File: src/rtl/axi_lite_arbiter_2to1_if.sv
// AXI4-Lite bundle shared by the two requester ports and the DRAM master port.
//   master modport : drives AW/W/AR payload+valid and B/R ready (a requester, or
//                    the arbiter facing DRAM).
//   slave modport  : the mirror image (the arbiter facing a requester, or DRAM).
interface axi_lite_arbiter_2to1_if #(
    parameter int ADDR_WIDTH = 32,
    parameter int DATA_WIDTH = 64,
    parameter int BYTE_WIDTH = DATA_WIDTH / 8
);
    logic [ADDR_WIDTH-1:0] awaddr;
    logic [2:0]            awprot;
    logic                  awvalid;
    logic                  awready;
    logic [DATA_WIDTH-1:0] wdata;
    logic [BYTE_WIDTH-1:0] wstrb;
    logic                  wvalid;
    logic                  wready;
    logic [1:0]            bresp;
    logic                  bvalid;
    logic                  bready;
    logic [ADDR_WIDTH-1:0] araddr;
    logic [2:0]            arprot;
    logic                  arvalid;
    logic                  arready;
    logic [DATA_WIDTH-1:0] rdata;
    logic [1:0]            rresp;
    logic                  rvalid;
    logic                  rready;

    modport master (
        output awaddr, awprot, awvalid, input awready,
        output wdata, wstrb, wvalid, input wready,
        input bresp, bvalid, output bready,
        output araddr, arprot, arvalid, input arready,
        input rdata, rresp, rvalid, output rready
    );

    modport slave (
        input awaddr, awprot, awvalid, output awready,
        input wdata, wstrb, wvalid, output wready,
        output bresp, bvalid, input bready,
        input araddr, arprot, arvalid, output arready,
        output rdata, rresp, rvalid, input rready
    );
endinterface

File: src/rtl/axi_lite_arbiter_2to1.sv
// 2:1 AXI4-Lite arbiter sharing one DRAM master port between the Microwatt core
// (s0) and the PS loader/debug master (s1). Read and write sides have their own
// round-robin arbiter, each allowing one outstanding transaction.
// Ports:
//   aclk, aresetn       clock, asynchronous active-low reset
//   s0, s1              requester ports (slave modport)
//   m                   DRAM-facing port (master modport)
//   wr_grant / rd_grant current owner of the write / read path (valid when busy)
//   wr_busy / rd_busy   arbiter not idle
module axi_lite_arbiter_2to1 #(
    parameter int ADDR_WIDTH = 32,
    parameter int DATA_WIDTH = 64,
    parameter int BYTE_WIDTH = DATA_WIDTH / 8
) (
    input  logic                           aclk,
    input  logic                           aresetn,
    axi_lite_arbiter_2to1_if.slave         s0,
    axi_lite_arbiter_2to1_if.slave         s1,
    axi_lite_arbiter_2to1_if.master        m,
    output logic                           wr_grant,
    output logic                           rd_grant,
    output logic                           wr_busy,
    output logic                           rd_busy
);
    typedef enum logic [1:0] {W_IDLE, W_XFER, W_RESP} w_state_t;
    typedef enum logic [1:0] {R_IDLE, R_ADDR, R_DATA} r_state_t;

    // Requester signals gathered into arrays indexed by requester number so the
    // grant register can select directly.
    logic [1:0]                 awvalid_s, wvalid_s, bready_s, arvalid_s, rready_s;
    logic [1:0][ADDR_WIDTH-1:0] awaddr_s, araddr_s;
    logic [1:0][2:0]            awprot_s, arprot_s;
    logic [1:0][DATA_WIDTH-1:0] wdata_s;
    logic [1:0][BYTE_WIDTH-1:0] wstrb_s;

    logic [1:0]                 awready_s, wready_s, bvalid_s, arready_s, rvalid_s;
    logic [1:0][1:0]            bresp_s, rresp_s;
    logic [1:0][DATA_WIDTH-1:0] rdata_s;

    assign awvalid_s = {s1.awvalid, s0.awvalid};
    assign awaddr_s  = {s1.awaddr,  s0.awaddr};
    assign awprot_s  = {s1.awprot,  s0.awprot};
    assign wvalid_s  = {s1.wvalid,  s0.wvalid};
    assign wdata_s   = {s1.wdata,   s0.wdata};
    assign wstrb_s   = {s1.wstrb,   s0.wstrb};
    assign bready_s  = {s1.bready,  s0.bready};
    assign arvalid_s = {s1.arvalid, s0.arvalid};
    assign araddr_s  = {s1.araddr,  s0.araddr};
    assign arprot_s  = {s1.arprot,  s0.arprot};
    assign rready_s  = {s1.rready,  s0.rready};

    assign s0.awready = awready_s[0];
    assign s1.awready = awready_s[1];
    assign s0.wready  = wready_s[0];
    assign s1.wready  = wready_s[1];
    assign s0.bvalid  = bvalid_s[0];
    assign s1.bvalid  = bvalid_s[1];
    assign s0.bresp   = bresp_s[0];
    assign s1.bresp   = bresp_s[1];
    assign s0.arready = arready_s[0];
    assign s1.arready = arready_s[1];
    assign s0.rvalid  = rvalid_s[0];
    assign s1.rvalid  = rvalid_s[1];
    assign s0.rresp   = rresp_s[0];
    assign s1.rresp   = rresp_s[1];
    assign s0.rdata   = rdata_s[0];
    assign s1.rdata   = rdata_s[1];

    // ------------------------------------------------------------------
    // Write arbiter
    // ------------------------------------------------------------------
    w_state_t w_state, w_next;
    logic     wr_gnt, wr_gnt_next;
    logic     wr_rr, wr_rr_next;
    logic     aw_done, aw_done_next;
    logic     w_done, w_done_next;
    logic     m_awvalid, m_wvalid, m_bready;

    always_ff @(posedge aclk or negedge aresetn) begin
        if (!aresetn) begin
            w_state <= W_IDLE;
            wr_gnt  <= 1'b0;
            wr_rr   <= 1'b0;
            aw_done <= 1'b0;
            w_done  <= 1'b0;
        end else begin
            w_state <= w_next;
            wr_gnt  <= wr_gnt_next;
            wr_rr   <= wr_rr_next;
            aw_done <= aw_done_next;
            w_done  <= w_done_next;
        end
    end

    always_comb begin
        w_next       = w_state;
        wr_gnt_next  = wr_gnt;
        wr_rr_next   = wr_rr;
        aw_done_next = aw_done;
        w_done_next  = w_done;
        m_awvalid    = 1'b0;
        m_wvalid     = 1'b0;
        m_bready     = 1'b0;
        awready_s    = '0;
        wready_s     = '0;
        bvalid_s     = '0;
        bresp_s      = '0;
        unique case (w_state)
            W_IDLE: begin
                // Grant is decided only from AW; a lone W waits unacknowledged.
                if (|awvalid_s) begin
                    wr_gnt_next = (&awvalid_s) ? wr_rr : awvalid_s[1];
                    w_next      = W_XFER;
                end
            end
            W_XFER: begin
                // AW and W complete independently; the done flags mask the
                // channel that has already handshaken.
                m_awvalid         = awvalid_s[wr_gnt] & ~aw_done;
                awready_s[wr_gnt] = m.awready & ~aw_done;
                m_wvalid          = wvalid_s[wr_gnt] & ~w_done;
                wready_s[wr_gnt]  = m.wready & ~w_done;
                aw_done_next      = aw_done | (m_awvalid & m.awready);
                w_done_next       = w_done | (m_wvalid & m.wready);
                if (aw_done_next && w_done_next) begin
                    aw_done_next = 1'b0;
                    w_done_next  = 1'b0;
                    w_next       = W_RESP;
                end
            end
            W_RESP: begin
                m_bready         = bready_s[wr_gnt];
                bvalid_s[wr_gnt] = m.bvalid;
                bresp_s[wr_gnt]  = m.bresp;
                if (m.bvalid && m_bready) begin
                    wr_rr_next = ~wr_gnt;
                    w_next     = W_IDLE;
                end
            end
            default: w_next = W_IDLE;
        endcase
    end

    assign m.awvalid = m_awvalid;
    assign m.wvalid  = m_wvalid;
    assign m.bready  = m_bready;
    assign m.awaddr  = (w_state == W_XFER) ? awaddr_s[wr_gnt] : '0;
    assign m.awprot  = (w_state == W_XFER) ? awprot_s[wr_gnt] : '0;
    assign m.wdata   = (w_state == W_XFER) ? wdata_s[wr_gnt]  : '0;
    assign m.wstrb   = (w_state == W_XFER) ? wstrb_s[wr_gnt]  : '0;
    assign wr_grant  = wr_gnt;
    assign wr_busy   = (w_state != W_IDLE);

    // ------------------------------------------------------------------
    // Read arbiter
    // ------------------------------------------------------------------
    r_state_t r_state, r_next;
    logic     rd_gnt, rd_gnt_next;
    logic     rd_rr, rd_rr_next;
    logic     m_arvalid, m_rready;

    always_ff @(posedge aclk or negedge aresetn) begin
        if (!aresetn) begin
            r_state <= R_IDLE;
            rd_gnt  <= 1'b0;
            rd_rr   <= 1'b0;
        end else begin
            r_state <= r_next;
            rd_gnt  <= rd_gnt_next;
            rd_rr   <= rd_rr_next;
        end
    end

    always_comb begin
        r_next      = r_state;
        rd_gnt_next = rd_gnt;
        rd_rr_next  = rd_rr;
        m_arvalid   = 1'b0;
        m_rready    = 1'b0;
        arready_s   = '0;
        rvalid_s    = '0;
        rresp_s     = '0;
        rdata_s     = '0;
        unique case (r_state)
            R_IDLE: begin
                if (|arvalid_s) begin
                    rd_gnt_next = (&arvalid_s) ? rd_rr : arvalid_s[1];
                    r_next      = R_ADDR;
                end
            end
            R_ADDR: begin
                m_arvalid         = arvalid_s[rd_gnt];
                arready_s[rd_gnt] = m.arready;
                if (m_arvalid && m.arready)
                    r_next = R_DATA;
            end
            R_DATA: begin
                m_rready         = rready_s[rd_gnt];
                rvalid_s[rd_gnt] = m.rvalid;
                rresp_s[rd_gnt]  = m.rresp;
                rdata_s[rd_gnt]  = m.rdata;
                if (m.rvalid && m_rready) begin
                    rd_rr_next = ~rd_gnt;
                    r_next     = R_IDLE;
                end
            end
            default: r_next = R_IDLE;
        endcase
    end

    assign m.arvalid = m_arvalid;
    assign m.rready  = m_rready;
    assign m.araddr  = (r_state == R_ADDR) ? araddr_s[rd_gnt] : '0;
    assign m.arprot  = (r_state == R_ADDR) ? arprot_s[rd_gnt] : '0;
    assign rd_grant  = rd_gnt;
    assign rd_busy   = (r_state != R_IDLE);
endmodule

File: src/flat_wrapper.sv
// flat-port wrapper written by rule: the top's interface ports become plain ports
module axi_lite_arbiter_2to1_flat 
#(
    parameter int ADDR_WIDTH = 32,
    parameter int DATA_WIDTH = 64,
    parameter int BYTE_WIDTH = DATA_WIDTH / 8
)
  (aclk, aresetn, wr_grant, rd_grant, wr_busy, rd_busy, s0_awaddr, s0_awprot, s0_awvalid, s0_awready, s0_wdata, s0_wstrb, s0_wvalid, s0_wready, s0_bresp, s0_bvalid, s0_bready, s0_araddr, s0_arprot, s0_arvalid, s0_arready, s0_rdata, s0_rresp, s0_rvalid, s0_rready, s1_awaddr, s1_awprot, s1_awvalid, s1_awready, s1_wdata, s1_wstrb, s1_wvalid, s1_wready, s1_bresp, s1_bvalid, s1_bready, s1_araddr, s1_arprot, s1_arvalid, s1_arready, s1_rdata, s1_rresp, s1_rvalid, s1_rready, m_awaddr, m_awprot, m_awvalid, m_awready, m_wdata, m_wstrb, m_wvalid, m_wready, m_bresp, m_bvalid, m_bready, m_araddr, m_arprot, m_arvalid, m_arready, m_rdata, m_rresp, m_rvalid, m_rready);
  axi_lite_arbiter_2to1_if #(.ADDR_WIDTH(ADDR_WIDTH), .DATA_WIDTH(DATA_WIDTH), .BYTE_WIDTH(BYTE_WIDTH)) s0_i ();
  axi_lite_arbiter_2to1_if #(.ADDR_WIDTH(ADDR_WIDTH), .DATA_WIDTH(DATA_WIDTH), .BYTE_WIDTH(BYTE_WIDTH)) s1_i ();
  axi_lite_arbiter_2to1_if #(.ADDR_WIDTH(ADDR_WIDTH), .DATA_WIDTH(DATA_WIDTH), .BYTE_WIDTH(BYTE_WIDTH)) m_i ();
  input  logic aclk;
  input  logic aresetn;
  output logic wr_grant;
  output logic rd_grant;
  output logic wr_busy;
  output logic rd_busy;
  input wire logic [$bits(s0_i.awaddr)-1:0] s0_awaddr;
  input wire logic [$bits(s0_i.awprot)-1:0] s0_awprot;
  input wire logic [$bits(s0_i.awvalid)-1:0] s0_awvalid;
  output wire logic [$bits(s0_i.awready)-1:0] s0_awready;
  input wire logic [$bits(s0_i.wdata)-1:0] s0_wdata;
  input wire logic [$bits(s0_i.wstrb)-1:0] s0_wstrb;
  input wire logic [$bits(s0_i.wvalid)-1:0] s0_wvalid;
  output wire logic [$bits(s0_i.wready)-1:0] s0_wready;
  output wire logic [$bits(s0_i.bresp)-1:0] s0_bresp;
  output wire logic [$bits(s0_i.bvalid)-1:0] s0_bvalid;
  input wire logic [$bits(s0_i.bready)-1:0] s0_bready;
  input wire logic [$bits(s0_i.araddr)-1:0] s0_araddr;
  input wire logic [$bits(s0_i.arprot)-1:0] s0_arprot;
  input wire logic [$bits(s0_i.arvalid)-1:0] s0_arvalid;
  output wire logic [$bits(s0_i.arready)-1:0] s0_arready;
  output wire logic [$bits(s0_i.rdata)-1:0] s0_rdata;
  output wire logic [$bits(s0_i.rresp)-1:0] s0_rresp;
  output wire logic [$bits(s0_i.rvalid)-1:0] s0_rvalid;
  input wire logic [$bits(s0_i.rready)-1:0] s0_rready;
  input wire logic [$bits(s1_i.awaddr)-1:0] s1_awaddr;
  input wire logic [$bits(s1_i.awprot)-1:0] s1_awprot;
  input wire logic [$bits(s1_i.awvalid)-1:0] s1_awvalid;
  output wire logic [$bits(s1_i.awready)-1:0] s1_awready;
  input wire logic [$bits(s1_i.wdata)-1:0] s1_wdata;
  input wire logic [$bits(s1_i.wstrb)-1:0] s1_wstrb;
  input wire logic [$bits(s1_i.wvalid)-1:0] s1_wvalid;
  output wire logic [$bits(s1_i.wready)-1:0] s1_wready;
  output wire logic [$bits(s1_i.bresp)-1:0] s1_bresp;
  output wire logic [$bits(s1_i.bvalid)-1:0] s1_bvalid;
  input wire logic [$bits(s1_i.bready)-1:0] s1_bready;
  input wire logic [$bits(s1_i.araddr)-1:0] s1_araddr;
  input wire logic [$bits(s1_i.arprot)-1:0] s1_arprot;
  input wire logic [$bits(s1_i.arvalid)-1:0] s1_arvalid;
  output wire logic [$bits(s1_i.arready)-1:0] s1_arready;
  output wire logic [$bits(s1_i.rdata)-1:0] s1_rdata;
  output wire logic [$bits(s1_i.rresp)-1:0] s1_rresp;
  output wire logic [$bits(s1_i.rvalid)-1:0] s1_rvalid;
  input wire logic [$bits(s1_i.rready)-1:0] s1_rready;
  output wire logic [$bits(m_i.awaddr)-1:0] m_awaddr;
  output wire logic [$bits(m_i.awprot)-1:0] m_awprot;
  output wire logic [$bits(m_i.awvalid)-1:0] m_awvalid;
  input wire logic [$bits(m_i.awready)-1:0] m_awready;
  output wire logic [$bits(m_i.wdata)-1:0] m_wdata;
  output wire logic [$bits(m_i.wstrb)-1:0] m_wstrb;
  output wire logic [$bits(m_i.wvalid)-1:0] m_wvalid;
  input wire logic [$bits(m_i.wready)-1:0] m_wready;
  input wire logic [$bits(m_i.bresp)-1:0] m_bresp;
  input wire logic [$bits(m_i.bvalid)-1:0] m_bvalid;
  output wire logic [$bits(m_i.bready)-1:0] m_bready;
  output wire logic [$bits(m_i.araddr)-1:0] m_araddr;
  output wire logic [$bits(m_i.arprot)-1:0] m_arprot;
  output wire logic [$bits(m_i.arvalid)-1:0] m_arvalid;
  input wire logic [$bits(m_i.arready)-1:0] m_arready;
  input wire logic [$bits(m_i.rdata)-1:0] m_rdata;
  input wire logic [$bits(m_i.rresp)-1:0] m_rresp;
  input wire logic [$bits(m_i.rvalid)-1:0] m_rvalid;
  output wire logic [$bits(m_i.rready)-1:0] m_rready;
  assign s0_i.awaddr = s0_awaddr;
  assign s0_i.awprot = s0_awprot;
  assign s0_i.awvalid = s0_awvalid;
  assign s0_awready = s0_i.awready;
  assign s0_i.wdata = s0_wdata;
  assign s0_i.wstrb = s0_wstrb;
  assign s0_i.wvalid = s0_wvalid;
  assign s0_wready = s0_i.wready;
  assign s0_bresp = s0_i.bresp;
  assign s0_bvalid = s0_i.bvalid;
  assign s0_i.bready = s0_bready;
  assign s0_i.araddr = s0_araddr;
  assign s0_i.arprot = s0_arprot;
  assign s0_i.arvalid = s0_arvalid;
  assign s0_arready = s0_i.arready;
  assign s0_rdata = s0_i.rdata;
  assign s0_rresp = s0_i.rresp;
  assign s0_rvalid = s0_i.rvalid;
  assign s0_i.rready = s0_rready;
  assign s1_i.awaddr = s1_awaddr;
  assign s1_i.awprot = s1_awprot;
  assign s1_i.awvalid = s1_awvalid;
  assign s1_awready = s1_i.awready;
  assign s1_i.wdata = s1_wdata;
  assign s1_i.wstrb = s1_wstrb;
  assign s1_i.wvalid = s1_wvalid;
  assign s1_wready = s1_i.wready;
  assign s1_bresp = s1_i.bresp;
  assign s1_bvalid = s1_i.bvalid;
  assign s1_i.bready = s1_bready;
  assign s1_i.araddr = s1_araddr;
  assign s1_i.arprot = s1_arprot;
  assign s1_i.arvalid = s1_arvalid;
  assign s1_arready = s1_i.arready;
  assign s1_rdata = s1_i.rdata;
  assign s1_rresp = s1_i.rresp;
  assign s1_rvalid = s1_i.rvalid;
  assign s1_i.rready = s1_rready;
  assign m_awaddr = m_i.awaddr;
  assign m_awprot = m_i.awprot;
  assign m_awvalid = m_i.awvalid;
  assign m_i.awready = m_awready;
  assign m_wdata = m_i.wdata;
  assign m_wstrb = m_i.wstrb;
  assign m_wvalid = m_i.wvalid;
  assign m_i.wready = m_wready;
  assign m_i.bresp = m_bresp;
  assign m_i.bvalid = m_bvalid;
  assign m_bready = m_i.bready;
  assign m_araddr = m_i.araddr;
  assign m_arprot = m_i.arprot;
  assign m_arvalid = m_i.arvalid;
  assign m_i.arready = m_arready;
  assign m_i.rdata = m_rdata;
  assign m_i.rresp = m_rresp;
  assign m_i.rvalid = m_rvalid;
  assign m_rready = m_i.rready;
  axi_lite_arbiter_2to1 #(.ADDR_WIDTH(ADDR_WIDTH), .DATA_WIDTH(DATA_WIDTH), .BYTE_WIDTH(BYTE_WIDTH)) u_core (.aclk(aclk), .aresetn(aresetn), .s0(s0_i), .s1(s1_i), .m(m_i), .wr_grant(wr_grant), .rd_grant(rd_grant), .wr_busy(wr_busy), .rd_busy(rd_busy));
endmodule
File: config.mk
export PLATFORM = ihp-sg13g2
export DESIGN_NAME = axi_lite_arbiter_2to1_flat
export DESIGN_NICKNAME = d
export VERILOG_FILES = /design/src/rtl/axi_lite_arbiter_2to1_if.sv /design/src/rtl/axi_lite_arbiter_2to1.sv /design/src/flat_wrapper.sv
export SDC_FILE = /design/constraint.sdc
export NUM_CORES = 1
export LEC_CHECK = 0
export BUFFER_PORTS_ARGS = -buffer_cell sg13g2_buf_2
export CORE_AREA = 25 25 204 207
export DETAILED_ROUTE_END_ITERATION = 8
export DIE_AREA = 0 0 229 232
export SLEW_MARGIN = 20
export SYNTH_ARGS = -nofsm -noshare
export SYNTH_HDL_FRONTEND = slang
export SYNTH_SLANG_ARGS = --single-unit
File: constraint.sdc
create_clock -name aclk -period 1 [get_ports aclk]
set_input_delay 0.2 -clock aclk [delete_from_list [all_inputs] [get_ports aclk]]
set_output_delay 0.2 -clock aclk [all_outputs]
set_load 0.005 [all_outputs]
Word-level counts from Yosys, hierarchy flattened
Cells that the tools add are included.
Cells by class
  div/mod/pow operators: 0
  order comparisons: 4
  $mul: 0
  eq/ne operators: 10
  shift-type cells: 0
  add/sub/neg operators: 0
  bitwise gates (word level): 20
  muxes and demuxes: 63
  reduce and logical (&&, ||, !) cells: 20
Operators by type and width (number)
  two-way mux 64 bit: 4
  two-way mux 32 bit: 6
  bitwise AND 128 bit: 1
  two-way mux 128 bit: 1
  demux 64 bit (select 1 bit): 1
  two-way mux 2 bit: 13
  two-way mux 8 bit: 3
  two-way mux 1 bit: 21
  two-way mux 3 bit: 6
  inequality test 2 x 1 -> 1 bit, second input constant: 6
  case mux 2 bit (3 select lines): 2
  AND reduction 2 bit: 6
  bitwise AND 2 bit: 5
  bitwise AND 4 bit: 2
  two-way mux 4 bit: 2
  bitwise AND 1 bit: 6
  logical AND 1 bit: 6
  AND reduction 3 bit: 2
  demux 2 bit (select 1 bit): 2
  == test 2 x 1 -> 1 bit, second input constant: 2
  == test 2 bit, second input constant: 2
  logical NOT 2 bit: 2
  < comparator 1 x 2 -> 1 bit, second input constant: 2
  NOT 1 bit: 4
  5 further kinds: 10
Storage, ports and cells
  bits in read-only memories: 0
  logic and storage cells: 125
  bits in registers: 10
  memories: 0
  memory bits (writable): 0
  output and inout bits: 297
  input bits: 369
  bits in latches: 0

Logic depth before layout (Yosys ltp)
Gate-level depths: netlist (run 1).
  word-level depth: 8
  depth in mapped cells: 7
  depth with buffers taken out: 4

Worst setup path before layout (run 1)
Ideal clock, no wire load.
  kind: register -> output
  start point: register u_core.r_state[1]
  end point: output port s0_rdata[34]
  path buffers: 3
  stages on the path, launching flop included: 7
  slack: 0.025 ns
  arrival: 0.775 ns
  cells stage by stage: dfrbpq_1 nor2b_2 and2_2 buf_8 buf_16 buf_16 and2_1
On the way
  word-level cells in the longest chain between the ends: 2
RTL lines
  start: declaration: line axi_lite_arbiter_2to1.sv:157  | r_state_t r_state, r_next;
  start signal: assignment: line axi_lite_arbiter_2to1.sv:168  | r_state <= r_next;
  == test 2 bit: line axi_lite_arbiter_2to1.sv:184  | unique case (r_state)
  two-way mux 128 bit: line axi_lite_arbiter_2to1.sv:184
  end: declaration: line flat_wrapper.sv:33  | output wire logic [$bits(s0_i.rdata)-1:0] s0_rdata;
Every way passes these cells.

Worst setup path in the final report (run 1)
  start point: register u_core.r_state[1]
  end point: output port s1_rdata[23]
On the way
  word-level cells in the longest chain between the ends: 2
RTL lines
  == test 2 bit: line axi_lite_arbiter_2to1.sv:184
  two-way mux 128 bit: line axi_lite_arbiter_2to1.sv:184
  end: declaration: line flat_wrapper.sv:52  | output wire logic [$bits(s1_i.rdata)-1:0] s1_rdata;
Every way passes these cells.

==> results of run 1 <==
[flip-flops by register name (all words and copies together) (netlist names)]
name / flops
u_core.rd_grant: 1
u_core.wr_grant: 1
u_core.wr_rr: 1
u_core.w_done: 1
u_core.w_state: 2
u_core.rd_rr: 1
u_core.r_state: 2
u_core.aw_done: 1
[synth_stat cells, types with 2 or more instances]
cell | instances | share of area (%)
nand2_1 | 186 | 19
a21oi_1 | 153 | 20
and2_1 | 141 | 18
nand2b_1 | 109 | 14
buf_2 | 28 | 3.6
buf_1 | 21 | 2.2
buf_8 | 11 | 3.7
dfrbpq_1 | 10 | 7.0
nor2_1 | 10 | 1.0
buf_16 | 8 | 5.2
o21ai_1 | 8 | 1.0
inv_1 | 7 | 0.54
nand3_1 | 6 | 0.77
and3_1 | 4 | 0.72
mux2_1 | 4 | 1.0
nor2b_1 | 4 | 0.52
nor3_1 | 4 | 0.52
and2_2 | 2 | 0.31
buf_4 | 2 | 0.41
[routing by layer]
| metal | global-route usage, % | vias up |
|---|---|---|
| Metal4 | 0.472 | 10 |
| Metal5 | 0.0331 | - |
| Metal2 | 30.4 | 3977 |
| Metal1 | - | 3858 |
| Metal3 | 18.2 | 427 |
[worst max-delay path, stage by stage (launching register included)]
cell and delay [ns]:
dfrbpq_1 0.17, nor2b_2 0.11, and2_2 0.17, buf_8 0.12
buf_8 0.08, and2_1 0.10, buf_2 0.09
[cell type report]
type / count / area, µm²
clock buffers: 3 / 70.8
fillers: 1727 / 13600
repair buffers: 844 / 11000
flip-flops and latches: 10 / 499
multi-input cells: 634 / 6520
inverters: 7 / 41.7
[cells by family (layout without fill, tap and decap cells)]
| kind of cell | Yosys count | after routing | share of synthesized area, % |
|---|---|---|---|
| simple gates | 468 | 468 | 55.5 |
| mux | 4 | 4 | 1.03 |
| compound gates | 162 | 162 | 20.9 |
| flops | 10 | 10 | 6.95 |
| buf+inv | 77 | 854 | 15.6 |
[how the worst max path moves through the flow]
stage	from	to	slack, ns
after detailed placement	u_core.wr_grant$_DFFE_PN0P_	m_wdata[47]	-0.06
after floorplan	u_core.r_state[1]$_DFFE_PN0P_	s0_rdata[34]	0.03
after global routing	u_core.r_state[1]$_DFFE_PN0P_	s1_rdata[23]	-0.23
after global placement	u_core.w_state[0]$_DFFE_PN0P_	m_wdata[37]	-0.01
after CTS	u_core.r_state[1]$_DFFE_PN0P_	s1_rdata[26]	-0.17
final	u_core.r_state[1]$_DFFE_PN0P_	s1_rdata[23]	-0.17
[repair_timing]
action                                  4_1_cts  5_1_grt
setup buffers                                32       16
hold buffers                                  0        0
endpoints found under the setup margin      292      299
pin swaps                                   106       89
gates resized for setup                     344      145
[per-stage QoR]
step | total power, W | TNS [ns] | utilization (%) | cells
CTS | 0.0157 | -34.84 | 52.8 | 1487
global route | 0.0194 | -45.55 | 57.2 | 1498
detailed placement | 0.0102 | -1.04 | 42.8 | 1452
floorplan | 0.00520 | 0 | - | 721
finish | 0.0186 | -28.20 | 57.2 | 1498
global placement | 0.0101 | -0.138 | 42.8 | 1451
[report_power, final]
group | internal (W) | switching [W] | total, W
Sequential | 0.000764 | 0.000101 | 0.000865
Clock | 0.000221 | 0.000108 | 0.000330
Combinational | 0.0106 | 0.00682 | 0.0174
==> results.sh, run 1 <==
export IMPL_wl_per_cell_um=36.8
export IMPL_start_kind="flop"
export IMPL_cts_htree_levels=1
export IMPL_holdWs_ns=0.234
export IMPL_finalSetupViolCount=294
export IMPL_final_cell_mix="670 x buf_2, 143 x nand2_1, 142 x a21oi_2"
export IMPL_syn_num_nets=1090
export IMPL_status="complete, but fails checks"
export IMPL_drt_total_wl_um=55100
export IMPL_io_buffers=665
export IMPL_tritoncts_num_buffers=3
export IMPL_cts_buffer_depth=2
export IMPL_antennaDiodeCount=0
export IMPL_fp_dieArea_um2=53100
export IMPL_irDropWorstVdd_mv=26.8
export IMPL_min_period_ns=1.17
export IMPL_rsz0062_at_grt="yes"
export IMPL_grt_ovfl_total=0
export IMPL_area_growth_pct=158
export IMPL_power_per_cell_area_nw_per_um2=1020
export IMPL_grt_start_max_net_pins=9
export IMPL_ant_nets=0
export IMPL_dieWidth_um=229
export IMPL_hpwl_um=43000
export IMPL_final_area_um2=18100
export IMPL_worst_slew_pin_slew_ns=0.157
export IMPL_worstReg2RegStart="u_core.wr_grant$_DFFE_PN0P_"
export IMPL_p_leak_nw=1090
export IMPL_hold_depth=2
export IMPL_crit_required_ns=0.80
export IMPL_fin_crit_sh_pct=117
export IMPL_yosys_cell_types_count=22
export IMPL_hold_viol_final=0
export IMPL_core_area_um2=31700
export IMPL_grt_pass1_wl_um=68700
export IMPL_drt_pass1_iter_count=5
export IMPL_synth_main_ff_cell="dfrbpq_1"
export IMPL_final_common_cell="buf_2"
export IMPL_vias_per_cell=5.52
export IMPL_timing_hold_worst_class="input port to flop"
export IMPL_routabilityCongestion=0.694
export IMPL_ios=666
export IMPL_violations="setup timing"
export IMPL_wl_metal3_um=23000
export IMPL_cp_max_fo=7
export IMPL_root_buffer="buf_8"
export IMPL_start_util_pct=22.2
export IMPL_cts_sinks=10
export IMPL_fin_ws_ns=-0.171
export IMPL_insertion_delay_ns=0.13
export IMPL_end_kind="primary output"
export IMPL_rr_endpoint="u_core.w_state[1]$_DFFE_PN0P_"
export IMPL_drv_fanout=0
export IMPL_dp_slack_ns=-0.0584
export IMPL_min_to="u_core.wr_grant$_DFFE_PN0P_"
export IMPL_grt_pass1_vias=7717
export IMPL_critical_path_class="flop to primary output"
export IMPL_ys_ff_latch=10
export IMPL_cts_tree="done"
export IMPL_grt_usage_pct=12.0
export IMPL_fmax_mhz=854
export IMPL_ys_warn_count=1
export IMPL_dieHeight_um=232
export IMPL_place_area_um2=13600
export IMPL_syn_inst=721
export IMPL_drt_iter0_markers=823
export IMPL_wirelength_metal2_um=29100
export IMPL_cp_arrival_ns=0.97
export IMPL_fp_row_count=47
export IMPL_rrSetupSlack_ns=-0.07
export IMPL_slew_violations=0
export IMPL_r2r_cells=7
export IMPL_top_layer="Metal5"
export IMPL_maxSlewHeadroom_pct=93.7
export IMPL_syn_area_um2=7050
export IMPL_routed_wl_metal4_um=3040
export IMPL_drive_gt1_share_pct=69.1
export IMPL_antenna_found_initial=0
export IMPL_clk_pin_slew_ns=0.03
export IMPL_fin_skew_ns=0.00222
export IMPL_nets=1869
export IMPL_remaining_drc_errors=0
export IMPL_hold_start="s0_awvalid"
export IMPL_nWellTaps=0
export IMPL_ys_seq_area_share_pct=6.95
export IMPL_synth_avg_cell_area_um2=9.77
export IMPL_max_cap_violations=0
export IMPL_vias=8272
(Power assumes the default switching activity.)
==> run 2: changes to the inputs <==
--- a/config.mk
+++ b/config.mk
@@ -9,6 +9,7 @@
 export CORE_AREA = 25 25 204 207
 export DETAILED_ROUTE_END_ITERATION = 8
 export DIE_AREA = 0 0 229 232
+export PLACE_DENSITY_LB_ADDON = 0.3
 export SLEW_MARGIN = 20
 export SYNTH_ARGS = -nofsm -noshare
 export SYNTH_HDL_FRONTEND = slang
==> results.sh, run 2 (synthesis gave the netlist of run 1 again) <==
export IMPL_dp_cells=1449
export IMPL_root_buffer="buf_8"
export IMPL_antenna_found_initial=0
export IMPL_maxSlewHeadroom_pct=94.6
export IMPL_grt_start_max_net_pins=9
export IMPL_fp_dieArea_um2=53100
export IMPL_holdWs_ns=0.237
export IMPL_status="complete, but fails checks"
export IMPL_fin_crit_sh_pct=116
export IMPL_postCtsHoldBufs=0
export IMPL_nFillCells=1898
export IMPL_rsz0062_at_grt="yes"
export IMPL_crit_required_ns=0.80
export IMPL_cp_arrival_ns=0.96
export IMPL_drt_iter0_markers=493
export IMPL_cts_buffer_depth=2
export IMPL_ant_nets=0
export IMPL_timing_hold_worst_class="input port to flop"
export IMPL_core_area_um2=31700
export IMPL_remaining_drc_errors=0
export IMPL_final_cell_mix="682 x buf_2, 176 x nand2_1, 142 x a21oi_2"
export IMPL_layoutNonFillerInstCount=1488
export IMPL_min_period_ns=1.16
export IMPL_dieWidth_um=229
export IMPL_hold_viol_final=0
export IMPL_area_growth_pct=141
export IMPL_drive_gt1_share_pct=65.3
export IMPL_grt_pass1_vias=7504
export IMPL_io_buffers=665
export IMPL_ios=666
export IMPL_cp_max_fo=8
export IMPL_antennaDiodeCount=0
export IMPL_start_kind="flop"
export IMPL_switching_power_w=0.00644
export IMPL_cts_htree_levels=1
export IMPL_worst_slew_pin_slew_ns=0.136
export IMPL_p_int_w=0.00998
export IMPL_vias=7694
export IMPL_routabilityCongestion=0.733
export IMPL_clock_power_share_pct=2.0
export IMPL_regArea_um2=497
export IMPL_wl_per_cell_um=34.6
export IMPL_fin_skew_ns=0.00128
export IMPL_final_common_cell="buf_2"
export IMPL_violations="setup timing"
export IMPL_hpwl_um=44800
export IMPL_power_per_cell_area_nw_per_um2=966
export IMPL_clk_pin_slew_ns=0.03
export IMPL_end_kind="primary output"
export IMPL_insertion_delay_ns=0.13
export IMPL_seqPwrFrac_pct=5.2
export IMPL_grt_usage_pct=11.7
export IMPL_tritoncts_num_buffers=3
export IMPL_irDropWorstVdd_mv=16.4
export IMPL_final_area_um2=17000
export IMPL_reg_top3="u_core.r_state: 2 flops, u_core.w_state: 2 flops"
export IMPL_comb_power_share_pct=92.8
export IMPL_max_cap_violations=0
export IMPL_grt_pass1_wl_um=66800
export IMPL_drt_pass1_iter_count=4
export IMPL_fmax_mhz=859
export IMPL_nWellTaps=0
export IMPL_vias_per_cell=5.17
export IMPL_multiInputGateArea_um2=6340
export IMPL_fp_row_count=47
export IMPL_finalSetupViolCount=286
export IMPL_slew_violations=0
export IMPL_drv_fanout=0
export IMPL_swShare_pct=39.2
export IMPL_drt_total_wl_um=51400
export IMPL_fin_ws_ns=-0.164
export IMPL_start_util_pct=22.2
export IMPL_p_leak_nw=1110
export IMPL_place_area_um2=13700
export IMPL_dieHeight_um=232
export IMPL_cts_tree="done"
export IMPL_nets=1859
export IMPL_cts_sinks=10
export IMPL_grt_ovfl_total=0
export IMPL_critical_path_class="flop to primary output"
-- run 2: cell types whose count changed in the layout (fill, tap and decap cells not counted), moves of 6 or more --
cell | before | now
buf_1 | 38 | 44
buf_16 | 68 | 48
buf_2 | 670 | 682
buf_8 | 68 | 57
nand2_1 | 143 | 176
nand2_2 | 43 | 10
nand2b_1 | 99 | 105
nand2b_2 | 10 | 4
-- run 2: critical path, cell delays in order, from the launching register on --
cell and delay (ns):
dfrbpq_2 0.18, nor2b_2 0.11, and2_2 0.16, buf_8 0.13, buf_8 0.08, and2_1 0.09, buf_2 0.08
-- run 2: path summary, 6_finish.rpt --
path / to / slack [ns] / startpoint / cells past startpoint
min reg2reg: u_core.rd_rr$_DFFE_PN0P_ / 0.31 / u_core.rd_rr$_DFFE_PN0P_ / 2
min in group asynchronous: u_core.rd_grant$_DFFE_PN0P_ / 0.34 / aresetn / 1
min: u_core.wr_grant$_DFFE_PN0P_ / 0.24 / s0_awvalid / 2
max in group asynchronous: u_core.w_done$_DFFE_PN0P_ / 0.48 / aresetn / 2
max: s0_rdata[39] / -0.16 / u_core.r_state[1]$_DFFE_PN0P_ / 6
max reg2reg: u_core.w_state[1]$_DFFE_PN0P_ / 0.06 / u_core.wr_grant$_DFFE_PN0P_ / 7
-- run 2: area by class of cell --
cell class	count	area share, %
clock buffers	3	0.416
inverters	7	0.256
repair buffers	834	59.1
multi-input cells	634	37.3
flip-flops and latches	10	2.92
-- run 2: routing by layer --
layer   vias up  track usage (%)  routed length [µm]
Metal3      182             18.8               22900
Metal5        -           0.0530                  63
Metal2     3683             28.9               27100
Metal1     3827                -                   -
Metal4        2           0.0815                1320
-- run 2: per-stage QoR --
| step | setup TNS, ns | power (W) | utilization, % | worst slack, ns |
|---|---|---|---|---|
| final | -27.91 | 0.0164 | 53.6 | -0.164 |
| after global routing | -48.40 | 0.0173 | 53.6 | -0.235 |
| after CTS | -37.98 | 0.0143 | 50.1 | -0.197 |
| after detailed placement | -1.97 | 0.0106 | 43.3 | -0.165 |
| after global placement | -0.00823 | 0.0105 | 43.3 | -0.00352 |
| after floorplan | 0 | 0.00520 | - | 0.0251 |
-- run 2: power groups by stage --
stage               registers, W  logic, W  clock network, W
floorplan               0.000808   0.00439                 0
global placement        0.000815   0.00973                 0
detailed placement      0.000820   0.00977                 0
CTS                     0.000834    0.0131          0.000343
global route            0.000869    0.0161          0.000358
finish                  0.000852    0.0152          0.000327
-- run 2: timing repair --
| action | in CTS | in global routing |
|---|---|---|
| gates resized for setup | 234 | 118 |
| pin swaps | 93 | 18 |
| setup buffers | 21 | 22 |
| endpoints found under the setup margin | 293 | 295 |
==> run 3: changes to the inputs <==
--- a/config.mk
+++ b/config.mk
@@ -7,6 +7,7 @@
 export LEC_CHECK = 0
 export BUFFER_PORTS_ARGS = -buffer_cell sg13g2_buf_2
 export CORE_AREA = 25 25 204 207
+export CTS_BUF_LIST = sg13g2_buf_16
 export DETAILED_ROUTE_END_ITERATION = 8
 export DIE_AREA = 0 0 229 232
 export PLACE_DENSITY_LB_ADDON = 0.3
==> constraint.sdc (replaced) <==
create_clock -name aclk -period 1 [get_ports aclk]
set_input_delay 0.2 -clock aclk [delete_from_list [all_inputs] [get_ports aclk]]
set_output_delay 0.2 -clock aclk [all_outputs]
set_load 0.02 [all_outputs]
==> results.sh, run 3 (synthesis gave the netlist of run 1 again) <==
export IMPL_max_cap_violations=0
export IMPL_wl_per_cell_um=39.5
export IMPL_status="complete, but fails checks"
export IMPL_core_area_um2=31700
export IMPL_critical_path_class="flop to primary output"
export IMPL_vias=8231
export IMPL_slew_violations=0
export IMPL_hold_viol_final=0
export IMPL_nWellTaps=0
export IMPL_maxSlewHeadroom_pct=93.3
export IMPL_power_w=0.0232
export IMPL_drt_iter0_markers=716
export IMPL_tritoncts_num_buffers=3
export IMPL_fin_ws_ns=-0.232
export IMPL_finalSetupViolCount=296
export IMPL_cp_arrival_ns=1.03
export IMPL_grt_ovfl_total=0
export IMPL_root_buffer="buf_16"
export IMPL_drt_pass1_iter_count=4
export IMPL_antennaDiodeCount=0
export IMPL_drive_gt1_share_pct=70.7
export IMPL_nets=1863
export IMPL_worst_slew_pin_slew_ns=0.169
export IMPL_area_growth_pct=207
export IMPL_final_cell_mix="411 x buf_2, 330 x buf_8, 167 x nand2_1"
export IMPL_antenna_found_initial=0
export IMPL_drv_fanout=0
export IMPL_grt_pass1_vias=7868
export IMPL_ios=666
export IMPL_reg_top3="u_core.r_state: 2 flops, u_core.w_state: 2 flops"
export IMPL_dp_slack_ns=-0.383
export IMPL_irDropWorstVdd_mv=32.4
export IMPL_grt_usage_pct=12.9
export IMPL_insertion_delay_ns=0.12
export IMPL_cts_htree_levels=1
export IMPL_crit_required_ns=0.80
export IMPL_final_common_cell="buf_2"
export IMPL_postCtsHoldBufs=0
export IMPL_timing_hold_worst_class="input port to flop"
export IMPL_fp_row_count=47
export IMPL_end_kind="primary output"
export IMPL_power_per_cell_area_nw_per_um2=1070
export IMPL_start_util_pct=22.2
export IMPL_place_area_um2=14500
export IMPL_start_kind="flop"
export IMPL_setup_tns_ns=-44.61
export IMPL_dieHeight_um=232
export IMPL_clk_pin_slew_ns=0.02
export IMPL_cp_max_fo=8
export IMPL_cts_tree="done"
export IMPL_final_area_um2=21600
export IMPL_dieWidth_um=229
export IMPL_violations="setup timing"
export IMPL_p_leak_nw=1030
export IMPL_fmax_mhz=812
export IMPL_grt_pass1_wl_um=72500
export IMPL_io_buffers=665
export IMPL_routabilityCongestion=0.661
export IMPL_vias_per_cell=5.51
export IMPL_hpwl_um=45700
export IMPL_grt_start_max_net_pins=9
export IMPL_cts_buffer_depth=2
export IMPL_fin_skew_ns=0.000615
export IMPL_rsz0062_at_grt="yes"
export IMPL_fp_dieArea_um2=53100
export IMPL_cts_sinks=10
export IMPL_drt_total_wl_um=58900
export IMPL_ant_nets=0
export IMPL_holdWs_ns=0.229
export IMPL_min_period_ns=1.23
export IMPL_fin_crit_sh_pct=123
export IMPL_remaining_drc_errors=0
## run 3: cell count changes in the layout (fill, tap and decap cells not counted), sizes merged
| cell | change |
|---|---|
| buf | +4 |
| inv | +1 |
## run 3: path summary, 6_finish.rpt
check | depth (start not counted) | startpoint | to | slack [ns]
worst max-delay path | 8 | u_core.wr_grant$_DFFE_PN0P_ | m_awaddr[10] | -0.23
max in group asynchronous | 2 | aresetn | u_core.w_state[0]$_DFFE_PN0P_ | 0.49
worst min-delay path | 2 | s0_awvalid | u_core.wr_grant$_DFFE_PN0P_ | 0.23
worst max register to register | 8 | u_core.wr_grant$_DFFE_PN0P_ | u_core.w_state[1]$_DFFE_PN0P_ | -0.05
worst min register to register | 2 | u_core.wr_rr$_DFFE_PN0P_ | u_core.wr_rr$_DFFE_PN0P_ | 0.31
min in group asynchronous | 1 | aresetn | u_core.rd_grant$_DFFE_PN0P_ | 0.33
## run 3: cell type report
type / instances / area (µm²)
Clock buffer: 3 / 136
Inverter: 7 / 39.9
Clock inverter: 1 / 5.44
Multi-Input combinational cell: 634 / 6480
Fill cell: 1395 / 10100
Sequential cell: 10 / 499
Timing Repair Buffer: 838 / 14500
## run 3: metrics by stage
| step | instances | utilization, % |
|---|---|---|
| 2_1_floorplan | 721 | - |
| 3_3_place_gp | 1460 | 45.6 |
| 3_5_place_dp | 1462 | 45.7 |
| 4_1_cts | 1474 | 59.8 |
| 5_1_grt | 1493 | 68.2 |
| 6_report | 1493 | 68.2 |
## run 3: layer usage
metal | up-vias | routed length, µm | global-route usage [%]
Metal5 | - | 90 | 0.185
Metal3 | 362 | 22200 | 17.9
Metal4 | 4 | 3050 | 0.929
Metal1 | 3846 | - | -
Metal2 | 4019 | 33600 | 34.4
## run 3: report_power, final
part           internal (W)  switching [W]
Clock              0.000439       0.000132
Combinational        0.0130        0.00875
Sequential         0.000764      0.0000864
Total                0.0142        0.00896
## run 3: repair_timing
action,in CTS,in global routing
pin swaps,200,62
endpoints found under the setup margin,292,297
setup buffers,8,22
resized for setup,374,244
## run 3: critical path, stage by stage (launching register included)
cell and delay, ns:
dfrbpq_2 0.19, buf_8 0.09, buf_16 0.07, buf_16 0.07, buf_16 0.08, buf_16 0.07, nand2b_1 0.12, a21oi_2 0.12
buf_8 0.10
